This run uses the IHP SG13G2 PDK with a modified .lib file. The gates' delay, capacitance and power values were changed, so the results differ from those of the original IHP SG13G2. The other PDK files (.lef, .gds, wire RC) are unchanged.

$ cat config.mk
export PLATFORM = ihp-sg13g2
export DESIGN_NAME = serial_sub_ctrl
export DESIGN_NICKNAME = d
export VERILOG_FILES = /design/src/rtl/serial_sub_ctrl.sv
export SDC_FILE = /design/constraint.sdc
export NUM_CORES = 1
export LEC_CHECK = 0
export ABC_AREA = 1
export BUFFER_PORTS_ARGS = -buffer_cell sg13g2_buf_2
export CAP_MARGIN = 20
export CORE_MARGIN = 25
export CORE_UTILIZATION = 40
export DETAILED_ROUTE_END_ITERATION = 8
export LIB_FILES = /design/modified/sg13g2_stdcell_typ_1p20V_25C.lib
export PLACE_DENSITY_LB_ADDON = 0.08
export SYNTH_ARGS = -nofsm -noshare
export SYNTH_HDL_FRONTEND = slang
export SYNTH_SLANG_ARGS = --single-unit
$ cat constraint.sdc
create_clock -name clk -period 0.9 [get_ports clk]
set_input_delay 0.045 -clock clk [delete_from_list [all_inputs] [get_ports clk]]
set_output_delay 0.045 -clock clk [all_outputs]
set_load 0.01 [all_outputs]
$ cat src/rtl/serial_sub_ctrl.sv
// Bit-serial subtractor: one full-subtractor slice processes a/b LSB first,
// one bit per clock, and pulses done when the WIDTH-bit difference is ready.
module serial_sub_ctrl #(
    parameter int WIDTH = 8
) (
    input  logic             clk,
    input  logic             rst_n,
    input  logic             start,
    input  logic [WIDTH-1:0] a,
    input  logic [WIDTH-1:0] b,
    input  logic             bi,
    output logic             busy,
    output logic             done,
    output logic [WIDTH-1:0] diff,
    output logic             bo
);

    localparam int CW = $clog2(WIDTH);

    typedef enum logic {
        IDLE = 1'b0,
        RUN  = 1'b1
    } state_t;

    state_t           state, state_nxt;
    logic [WIDTH-1:0] a_sr, b_sr, diff_sr;
    logic [CW-1:0]    cnt;
    logic             br;
    logic             load, shift, last;
    logic             d_bit, br_nxt;

    // NOTE: every signal driven here gets a default first, so no path can infer a latch.
    always_comb begin
        state_nxt = state;
        load      = 1'b0;
        shift     = 1'b0;
        last      = 1'b0;
        case (state)
            IDLE: begin
                if (start) begin
                    load      = 1'b1;
                    state_nxt = RUN;
                end
            end
            RUN: begin
                shift = 1'b1;
                if (cnt == CW'(WIDTH - 1)) begin
                    last      = 1'b1;
                    state_nxt = IDLE;
                end
            end
            default: state_nxt = IDLE;
        endcase
    end

    assign d_bit  = a_sr[0] ^ b_sr[0] ^ br;
    assign br_nxt = (~a_sr[0] & b_sr[0]) | (~(a_sr[0] ^ b_sr[0]) & br);

    // NOTE: sequential state uses non-blocking assignments so every register samples pre-edge values.
    always_ff @(posedge clk or negedge rst_n) begin
        if (!rst_n) state <= IDLE;
        else        state <= state_nxt;
    end

    always_ff @(posedge clk or negedge rst_n) begin
        if (!rst_n) begin
            a_sr    <= '0;
            b_sr    <= '0;
            diff_sr <= '0;
            br      <= 1'b0;
            cnt     <= '0;
            done    <= 1'b0;
        end else begin
            done <= last;
            if (load) begin
                a_sr <= a;
                b_sr <= b;
                br   <= bi;
                cnt  <= '0;
            end else if (shift) begin
                a_sr    <= a_sr >> 1;
                b_sr    <= b_sr >> 1;
                diff_sr <= {d_bit, diff_sr[WIDTH-1:1]};
                br      <= br_nxt;
                // Counter parks at WIDTH-1 on the final bit so it never wraps.
                cnt     <= last ? cnt : cnt + CW'(1);
            end
        end
    end

    // The borrow register holds the final borrow-out once the FSM is back in IDLE.
    assign busy = (state == RUN);
    assign diff = diff_sr;
    assign bo   = br;

endmodule

$ cat ihp-sg13g2_excerpts/config.mk
# From ihp-sg13g2/config.mk (excerpt)
# A value set with ?= is a default, which the design's own settings replace.
export DONT_USE_CELLS += \
sg13g2_lgcp_1 \
sg13g2_sighold \
sg13g2_slgcp_1 \
sg13g2_dfrbp_2
export IO_PLACER_V ?= Metal2
export IO_PLACER_H ?= Metal3
export MIN_ROUTING_LAYER    ?= Metal2
export MAX_ROUTING_LAYER    ?= Metal5
$ cat ihp-sg13g2_excerpts/tech.lef
# From ihp-sg13g2/lef/sg13g2_tech.lef (excerpt)
LAYER Metal1
  TYPE ROUTING ;
  DIRECTION HORIZONTAL ;
  PITCH 0.42 ;
  WIDTH 0.16 ;
END Metal1
LAYER Metal2
  TYPE ROUTING ;
  DIRECTION VERTICAL ;
  PITCH 0.48 ;
  WIDTH 0.20 ;
END Metal2
LAYER Metal3
  TYPE ROUTING ;
  DIRECTION HORIZONTAL ;
  PITCH 0.42 ;
  WIDTH 0.20 ;
END Metal3
LAYER Metal4
  TYPE ROUTING ;
  DIRECTION VERTICAL ;
  PITCH 0.48 ;
  WIDTH 0.20 ;
END Metal4
LAYER Metal5
  TYPE ROUTING ;
  DIRECTION HORIZONTAL ;
  PITCH 0.42 ;
  WIDTH 0.20 ;
END Metal5
# From ihp-sg13g2/lef/sg13g2_stdcell.lef (excerpt)
SITE CoreSite
  CLASS CORE ;
  SIZE 0.48 BY 3.78 ;
END CoreSite
$ cat ihp-sg13g2_excerpts/setRC.tcl
# From ihp-sg13g2/setRC.tcl (excerpt)
# kohm/um and pF/um, for estimates until the routed wires are extracted.
set_layer_rc -layer Metal2 -resistance 2.53519E-03 -capacitance 1.69121E-04
set_layer_rc -layer Metal3 -resistance 1.54329E-03 -capacitance 1.82832E-04
set_layer_rc -layer Metal4 -resistance 6.31424E-04 -capacitance 1.66454E-04
set_layer_rc -layer Metal5 -resistance 6.84051E-04 -capacitance 8.57431E-05
set_wire_rc -signal -resistance 2.07259E-03 -capacitance 1.73072E-04
set_wire_rc -clock -resistance 2.48603E-03 -capacitance 1.44812E-04
$ cat ihp-sg13g2_excerpts/modified/cells.lib
/* Modified .lib (not the original IHP SG13G2 values) */
/* Excerpt of the modified library that the flow read. Cells: for some kinds of gate, the type with
   the most total area after synthesis. Some cells of the worst setup path after layout are
   included. Delay tables are given for some arcs of that path, cut to the rows and columns near its
   slews and loads. The other tables are samples, cut to their first index points. Other cells,
   attributes and tables are omitted. */
/* /design/modified/sg13g2_stdcell_typ_1p20V_25C.lib (modified) */
library (sg13g2_stdcell_typ_1p20V_25C) {
  delay_model : table_lookup;
  capacitive_load_unit (1,pf);
  leakage_power_unit : "1pW";
  time_unit : "1ns";
  voltage_unit : "1V";
  input_threshold_pct_fall : 50;
  input_threshold_pct_rise : 50;
  nom_voltage : 1.2;
  output_threshold_pct_fall : 50;
  output_threshold_pct_rise : 50;
  slew_lower_threshold_pct_fall : 20;
  slew_lower_threshold_pct_rise : 20;
  slew_upper_threshold_pct_fall : 80;
  slew_upper_threshold_pct_rise : 80;
  power_lut_template (POWER_7x7ds1) {
    variable_1 : input_transition_time;
    variable_2 : total_output_net_capacitance;
  }
  lu_table_template (TIMING_DELAY_7x7ds1) {
    variable_1 : input_net_transition;
    variable_2 : total_output_net_capacitance;
  }
  power_lut_template (passive_POWER_7x1ds1) {
    variable_1 : input_transition_time;
  }
  cell (sg13g2_a22oi_1) {
    area : 10.8486;
    cell_leakage_power : 111.092;
    pin (Y) {
      direction : "output";
      function : "!((A1*A2)+(B1*B2))";
      max_capacitance : 0.3;
      timing () {
        related_pin : "A1";
        timing_sense : negative_unate;
        timing_type : combinational;
        cell_rise (TIMING_DELAY_7x7ds1) {
          index_1 ("0.0186, 0.0966");
          index_2 ("0.001, 0.0234, 0.039");
          values ( \
            "0.0292007, 0.100197, 0.1489", \
            "0.0442951, 0.118182, 0.167087" \
          );
        }
      }
    }
    pin (A1) {
      direction : "input";
      capacitance : 0.00263807;
      rise_capacitance : 0.00261848;
      fall_capacitance : 0.00265765;
    }
    pin (A2) {
      direction : "input";
      capacitance : 0.00263134;
      rise_capacitance : 0.002675;
      fall_capacitance : 0.00258768;
    }
    pin (B1) {
      direction : "input";
      capacitance : 0.00258219;
      rise_capacitance : 0.00269879;
      fall_capacitance : 0.0024656;
    }
    pin (B2) {
      direction : "input";
      capacitance : 0.00256308;
      rise_capacitance : 0.00261697;
      fall_capacitance : 0.0025092;
    }
  }
  cell (sg13g2_buf_16) {
    area : 45.36;
    cell_leakage_power : 568.01;
    pin (X) {
      direction : "output";
      function : "A";
      max_capacitance : 4.8;
    }
    pin (A) {
      direction : "input";
      capacitance : 0.0168794;
      rise_capacitance : 0.0171624;
      fall_capacitance : 0.0165964;
    }
  }
  cell (sg13g2_buf_2) {
    area : 9.072;
    pin (X) {
      direction : "output";
      function : "A";
      max_capacitance : 0.6;
      timing () {
        related_pin : "A";
        timing_sense : positive_unate;
        timing_type : combinational;
        cell_rise (TIMING_DELAY_7x7ds1) {
          index_1 ("0.0186, 0.0966");
          index_2 ("0.001, 0.0468");
          values ( \
            "0.0325196, 0.0731972", \
            "0.0542349, 0.0955393" \
          );
        }
      }
    }
    pin (A) {
      direction : "input";
      capacitance : 0.00259307;
      rise_capacitance : 0.00263637;
      fall_capacitance : 0.00254976;
    }
  }
  cell (sg13g2_dfrbpq_1) {
    area : 48.9888;
    cell_leakage_power : 347.151;
    pin (Q) {
      direction : "output";
      function : "IQ";
      max_capacitance : 0.3;
      timing () {
        related_pin : "CLK";
        timing_sense : non_unate;
        timing_type : rising_edge;
        cell_fall (TIMING_DELAY_7x7ds1) {
          index_1 ("0.0186, 0.0966, 0.174");
          index_2 ("0.0234, 0.039");
          values ( \
            "0.209118, 0.243731", \
            "0.246853, 0.281603", \
            "0.272107, 0.306819" \
          );
        }
      }
    }
    pin (CLK) {
      direction : "input";
      capacitance : 0.00271429;
      rise_capacitance : 0.00290996;
      fall_capacitance : 0.002486;
      internal_power () {
        rise_power (passive_POWER_7x1ds1) {
          index_1 ("0.0186, 0.0966, 0.174");
          values ( \
            "0.0114887, 0.0110869, 0.0111144" \
          );
        }
      }
    }
    pin (D) {
      direction : "input";
      capacitance : 0.00139123;
      rise_capacitance : 0.00138134;
      fall_capacitance : 0.00140113;
    }
    pin (RESET_B) {
      direction : "input";
      capacitance : 0.00498493;
      rise_capacitance : 0.00499466;
      fall_capacitance : 0.00497681;
    }
    ff (IQ,IQN) {
      clear : "RESET_B'";
      clocked_on : "CLK";
      next_state : "D";
    }
  }
  cell (sg13g2_inv_1) {
    area : 5.4432;
    cell_leakage_power : 27.0914;
    pin (Y) {
      direction : "output";
      function : "!(A)";
      max_capacitance : 0.3;
    }
    pin (A) {
      direction : "input";
      capacitance : 0.00217926;
      rise_capacitance : 0.00221859;
      fall_capacitance : 0.00213994;
    }
  }
  cell (sg13g2_inv_2) {
    area : 7.2576;
    pin (Y) {
      direction : "output";
      function : "!(A)";
      max_capacitance : 0.6;
      timing () {
        related_pin : "A";
        timing_sense : negative_unate;
        timing_type : combinational;
        cell_fall (TIMING_DELAY_7x7ds1) {
          index_1 ("0.0186, 0.0966");
          index_2 ("0.001, 0.0468");
          values ( \
            "0.0143613, 0.0594835", \
            "0.028401, 0.0973167" \
          );
        }
      }
    }
    pin (A) {
      direction : "input";
      capacitance : 0.00431291;
      rise_capacitance : 0.00439006;
      fall_capacitance : 0.00423575;
    }
  }
  cell (sg13g2_mux2_1) {
    area : 18.144;
    cell_leakage_power : 167.511;
    pin (X) {
      direction : "output";
      function : "(!S*A0)+(S*A1)";
      max_capacitance : 0.3;
      timing () {
        related_pin : "A0";
        timing_sense : positive_unate;
        timing_type : combinational;
        cell_rise (TIMING_DELAY_7x7ds1) {
          index_1 ("0.0186, 0.0966, 0.174");
          index_2 ("0.001, 0.0234, 0.039");
          values ( \
            "0.043547, 0.0824729, 0.10694", \
            "0.0631221, 0.102231, 0.126752", \
            "0.0764428, 0.116044, 0.140644" \
          );
        }
      }
      internal_power () {
        related_pin : "S";
        rise_power (POWER_7x7ds1) {
          index_1 ("0.0186, 0.0966");
          index_2 ("0.001, 0.0234");
          values ( \
            "0.011346, 0.0118217", \
            "0.0112318, 0.0116834" \
          );
        }
      }
    }
    pin (A0) {
      direction : "input";
      capacitance : 0.00286397;
      rise_capacitance : 0.0029077;
      fall_capacitance : 0.00282022;
    }
    pin (A1) {
      direction : "input";
      capacitance : 0.00297115;
      rise_capacitance : 0.00301471;
      fall_capacitance : 0.00292759;
    }
    pin (S) {
      direction : "input";
      capacitance : 0.00520182;
      rise_capacitance : 0.00524949;
      fall_capacitance : 0.00515415;
    }
  }
  cell (sg13g2_nand2_1) {
    area : 7.2576;
    cell_leakage_power : 43.0602;
    pin (Y) {
      direction : "output";
      function : "!(A*B)";
      max_capacitance : 0.3;
      timing () {
        related_pin : "A";
        timing_sense : negative_unate;
        timing_type : combinational;
        cell_rise (TIMING_DELAY_7x7ds1) {
          index_1 ("0.0186, 0.0966, 0.174");
          index_2 ("0.001, 0.0234");
          values ( \
            "0.0184016, 0.0703568", \
            "0.0354015, 0.104906", \
            "0.0438852, 0.132279" \
          );
        }
      }
      internal_power () {
        related_pin : "B";
        rise_power (POWER_7x7ds1) {
          index_1 ("0.0186, 0.0966, 0.174");
          index_2 ("0.001, 0.0234, 0.039");
          values ( \
            "0.00222505, 0.00239335, 0.00236519", \
            "0.00205104, 0.00223807, 0.002244", \
            "0.00218375, 0.00216773, 0.00221006" \
          );
        }
      }
    }
    pin (A) {
      direction : "input";
      capacitance : 0.00213559;
      rise_capacitance : 0.00216645;
      fall_capacitance : 0.00210472;
    }
    pin (B) {
      direction : "input";
      capacitance : 0.00220381;
      rise_capacitance : 0.00229106;
      fall_capacitance : 0.00211655;
    }
  }
  cell (sg13g2_nor2_1) {
    area : 7.2576;
    cell_leakage_power : 32.3402;
    pin (Y) {
      direction : "output";
      function : "!(A+B)";
      max_capacitance : 0.3;
    }
    pin (A) {
      direction : "input";
      capacitance : 0.00258458;
      rise_capacitance : 0.00256035;
      fall_capacitance : 0.0026088;
    }
    pin (B) {
      direction : "input";
      capacitance : 0.0024812;
      rise_capacitance : 0.00254385;
      fall_capacitance : 0.00241854;
    }
  }
  cell (sg13g2_nor2_2) {
    area : 10.8864;
    pin (Y) {
      direction : "output";
      function : "!(A+B)";
      max_capacitance : 0.3;
      timing () {
        related_pin : "A";
        timing_sense : negative_unate;
        timing_type : combinational;
        cell_rise (TIMING_DELAY_7x7ds1) {
          index_1 ("0.0186, 0.0966, 0.174, 0.3294");
          index_2 ("0.001, 0.0234, 0.039");
          values ( \
            "0.0390007, 0.105141, 0.150044", \
            "0.0621008, 0.135529, 0.18122", \
            "0.0738445, 0.159123, 0.207479", \
            "0.0877549, 0.196498, 0.252116" \
          );
        }
      }
    }
    pin (A) {
      direction : "input";
      capacitance : 0.00493282;
      rise_capacitance : 0.00489396;
      fall_capacitance : 0.00497168;
    }
    pin (B) {
      direction : "input";
      capacitance : 0.00476367;
      rise_capacitance : 0.00488845;
      fall_capacitance : 0.00463888;
    }
  }
  cell (sg13g2_o21ai_1) {
    area : 9.072;
    cell_leakage_power : 81.0496;
    pin (Y) {
      direction : "output";
      function : "!((A1+A2)*B1)";
      max_capacitance : 0.3;
      timing () {
        related_pin : "A2";
        timing_sense : negative_unate;
        timing_type : combinational;
        cell_rise (TIMING_DELAY_7x7ds1) {
          index_1 ("0.0186, 0.0966");
          index_2 ("0.001, 0.0234");
          values ( \
            "0.0549748, 0.203382", \
            "0.0826236, 0.236872" \
          );
        }
      }
    }
    pin (A1) {
      direction : "input";
      capacitance : 0.00259609;
      rise_capacitance : 0.00266742;
      fall_capacitance : 0.00252477;
    }
    pin (A2) {
      direction : "input";
      capacitance : 0.00257226;
      rise_capacitance : 0.00271621;
      fall_capacitance : 0.00242832;
    }
    pin (B1) {
      direction : "input";
      capacitance : 0.00247142;
      rise_capacitance : 0.00254071;
      fall_capacitance : 0.00240212;
    }
  }
  cell (sg13g2_xnor2_1) {
    area : 14.5152;
    cell_leakage_power : 155.814;
    pin (Y) {
      direction : "output";
      function : "!(A^B)";
      max_capacitance : 0.3;
      timing () {
        related_pin : "A";
        timing_sense : non_unate;
        timing_type : combinational;
        cell_rise (TIMING_DELAY_7x7ds1) {
          index_1 ("0.0186, 0.0966");
          index_2 ("0.001, 0.0234, 0.039");
          values ( \
            "0.0326377, 0.111849, 0.165808", \
            "0.0491627, 0.13115, 0.185327" \
          );
        }
      }
    }
    pin (A) {
      direction : "input";
      capacitance : 0.00539692;
      rise_capacitance : 0.00542878;
      fall_capacitance : 0.00536506;
    }
    pin (B) {
      direction : "input";
      capacitance : 0.00488478;
      rise_capacitance : 0.00490523;
      fall_capacitance : 0.00486433;
    }
  }
}
Results with the modified .lib:
The excerpt's cells in the synthesized netlist
{ "synth_cell_usage": {"columns": ["lib_cell", "count", "total_area_um2"], "rows": [
  ["dfrbpq_1", 30, 1469.7],
  ["nand2_1", 24, 174.2],
  ["mux2_1", 7, 127.0],
  ["o21ai_1", 12, 108.9],
  ["a22oi_1", 10, 108.5],
  ["inv_1", 15, 81.6],
  ["buf_16", 1, 45.4],
  ["nor2_1", 4, 29.0],
  ["buf_2", 2, 18.1],
  ["xnor2_1", 1, 14.5],
  ["nor2_2", 1, 10.9],
  ["inv_2", 1, 7.3],
  ["other types (8)", 18, 194.1],
  ["total", 126, 2389.2]
]} }

Cell delays on the worst setup path of the routed design
Extracted parasitics: loads include the wires, and delays are computed at the effective capacitance, not at the whole load.
{ "layout_launch": {"kind": "flip-flop to flip-flop", "launch_clock_arrival_ns": 0.1165} }
{ "layout_arcs": {"columns": ["lib_cell", "arc", "edge_in_out", "wire_delay_in_ns", "input_transition_ns", "fanout", "load_cap_pF", "cell_delay_ns", "t_out_ns"], "rows": [
  ["dfrbpq_1", "CLK to Q", "rise to fall", 0.0000, 0.0195, 4, 0.0298, 0.2236, 0.3401],
  ["nor2_2", "A to Y", "fall to rise", 0.0004, 0.0970, 5, 0.0182, 0.1183, 0.4588],
  ["buf_2", "A to X", "rise to rise", 0.0002, 0.0935, 8, 0.0362, 0.0846, 0.5436],
  ["inv_2", "A to Y", "rise to fall", 0.0007, 0.0487, 7, 0.0286, 0.0523, 0.5966],
  ["o21ai_1", "A2 to Y", "fall to rise", 0.0003, 0.0452, 1, 0.0040, 0.0844, 0.6813]
]} }
{ "layout_capture": {"arrival_time_ns": 0.6814, "required_ns": 0.8871, "setup_slack_ns": 0.2058} }

Results with the modified .lib:
==> results.json <==
{
  "status": "complete, no violations",
  "arrival_ns": 0.68,
  "yosys.area.top_type": "dfrbpq_1",
  "synth_top_area_frac": 0.615,
  "drive_gt1_frac": 0.272,
  "switching_power_mw": 1.04,
  "path_buf_inv": 2,
  "num_vias": 952,
  "period_minus_slack_ns": 0.694,
  "grt_pass1_wl_mm": 6.83,
  "synth_compound_area_frac": 0.118,
  "synthTopCellsByArea": "dfrbpq_1, nand2_1, mux2_1, o21ai_1, a22oi_1",
  "crit_chain": "nor2_2 -> buf_2 -> inv_2 -> o21ai_1",
  "pin_count": 31,
  "clock-skew-final_ns": 0.00122,
  "crit_required_ns": 0.89,
  "postCtsSetupBuffers": 0,
  "post-dp-hpwl_mm": 3.40,
  "power.density_mw_per_mm2": 1750,
  "yosys.area_share.simple": 0.113,
  "synth_comb_area_leader": "compound AO/OA/AOI/OAI gates",
  "initial_core_util": 0.412,
  "drv_cap": 0,
  "setup_slack_ns": 0.206,
  "startpoint_type": "flop",
  "fin_crit_sh": 0.771,
  "min_path_type": "in -> reg",
  "metal4_usage": 0,
  "grt.metal2_usage": 0.101,
  "fin_tns_setup_ns": 0,
  "p_int_mw": 3.84,
  "clkSinkCount": 30,
  "grt_pass1_vias": 1045,
  "drt_iter0_drc": 48,
  "switching_share": 0.214,
  "synthMuxAreaShare": 0.0532,
  "power_frac_comb": 0.238,
  "grtUsagemetal3": 0.0672,
  "gp_congestion": 0.490,
  "end_kind": "flop",
  "ys_seq_elements": 30,
  "syn_to_final_growth_pct": 17.1,
  "hold_viol_final": 0,
  "drtAntennaViolNets": 0,
  "io_buffers": 30,
  "netlist_instances": 126,
  "slew_violations": 0,
  "antenna_found_initial": 0,
  "synth_xor_area_frac": 0.0122,
  "die_height_um": 127,
  "drv_fanout": 0,
  "cp_slowest_stage_delay_ns": 0.22,
  "synth_fp_nets": 146,
  "synth_commonest_cells": "dfrbpq_1, nand2_1, inv_1",
  "crit_fanout": 8,
  "yosysWarnings": 1,
  "antenna_cells": 0,
  "die-width_um": 127,
  "grt-ovfl-total": 0,
  "fp.coreArea_mm2": 0.00581,
  "netlist_area_mm2": 0.00239,
  "pre_cts_slack_ns": 0.195,
  "max_freq_mhz": 1440,
  "synth_area_per_cell_um2": 19.0,
  "cts_buffers": 9,
  "placed_area_mm2": 0.00265,
  "rsz0062_at_grt": "false",
  "yosys.cell_types.count": 20,
  "ys_seq_area_frac": 0.615,
  "tap_cells": 0,
  "yosysMostFrequentCell": "dfrbpq_1",
  "cts.clk_slew.worst_paths_ns": 0.02,
  "vdd_drop_max_uv": 11300,
  "drcViolationCount": 0,
  "insertion_delay_ns": 0.12,
  "avgViaCountPerCell": 5.50,
  "setup_viol": 0,
  "dr.pass1.iters": 4,
  "final_nets": 193,
  "p_leak_nw": 111,
  "relSlewSlack": 0.947,
  "wirelength_mm": 4.34,
  "power_frac_clock": 0.160,
  "design_area_mm2": 0.00280,
  "grt_max_degree": 9,
  "die_area_mm2": 0.0162,
  "cts_hold_buffers": 0,
  "tightest_slew_ns": 0.132,
  "grt.busiest_layer": "Metal2",
  "critPathTopFamily": "flip-flops",
  "path_class": "reg -> reg",
  "slowest_stage": "dfrbpq_1",
  "cts_max_path_buffers": 2,
  "htreeDepth": 3,
  "cts.repair.resized": 0,
  "grt_usage": 0.0412,
  "num_rows": 20,
  "power_frac_seq": 0.602,
  "cts_root_buffer": "buf_4",
  "tritoncts": "built",
  "synth_ff_type": "dfrbpq_1",
  "wl_per_cell_um": 25.1
}
-- power groups by stage --
stage	Combinational, mW	Sequential (mW)	Clock (mW)
after floorplan	0.824	2.95	0
after global placement	1.17	2.95	0
after detailed placement	1.18	2.97	0
after CTS	1.19	2.95	0.809
after global routing	1.32	3.00	0.874
final	1.16	2.94	0.781
-- final timing paths --
path / cells after the start / from / slack, ns / to
max in group asynchronous: 2 / rst_n / 0.63 / diff[5]
setup / recovery: 4 / busy / 0.21 / a_sr[1]
min in group asynchronous: 1 / rst_n / 0.10 / a_sr[0]
hold reg to reg: 2 / cnt[1] / 0.25 / cnt[1]
setup reg to reg: 4 / busy / 0.21 / a_sr[1]
hold / removal: 3 / b[3] / 0.07 / b_sr[3]
-- kinds of logic (layout without fill, tap and decap cells) --
group | count (synthesis) | after routing
compound gates | 29 | 29
xor+xnor | 2 | 2
buf+inv | 23 | 70
flops | 30 | 30
mux | 7 | 7
simple gates | 35 | 35
-- layout by cell type, fill, tap and decap left out, types with 4 or more instances in the layout --
cell type	instances
buf_2	33
dfrbpq_1	30
nand2_1	24
inv_1	15
o21ai_1	12
a22oi_1	10
buf_1	10
buf_4	9
a21oi_1	7
mux2_1	7
nand3_1	5
nor2_1	4
-- final cells by class --
| cell class | instances | area [um^2] |
|---|---|---|
| inverter | 18 | 118 |
| multi-input combinational | 73 | 708 |
| sequential | 30 | 1470 |
| timing repair buffer | 41 | 354 |
| fill | 361 | 3010 |
| clock buffer | 11 | 149 |
-- metrics by stage --
step / utilization / hold slack [ns] / total power [mW] / instances
floorplan: - / 0.142 / 3.77 / 126
global placement: 0.456 / 0.183 / 4.12 / 162
detailed placement: 0.456 / 0.188 / 4.15 / 162
CTS: 0.482 / 0.0596 / 4.95 / 173
global route: 0.482 / 0.0553 / 5.19 / 173
finish: 0.482 / 0.0657 / 4.88 / 173
-- routing by layer --
layer   wire length (um)  part of all wire
Metal2              2260              0.52
Metal5                 0                 0
Metal3              2010              0.46
Metal4                63             0.015
-- registers in the layout, summed over array words and instances (netlist names) --
signal  count
cnt         3
diff        8
a_sr        8
b_sr        8
done        1
busy        1
bo          1
-- tightest hold or removal path: cells and delay by family --
family	cells	cell delay, ns
AND/OR/NAND/NOR	2	0.06
buffers and inverters	1	0.03
Note: power is estimated with default switching activity, not from simulation.
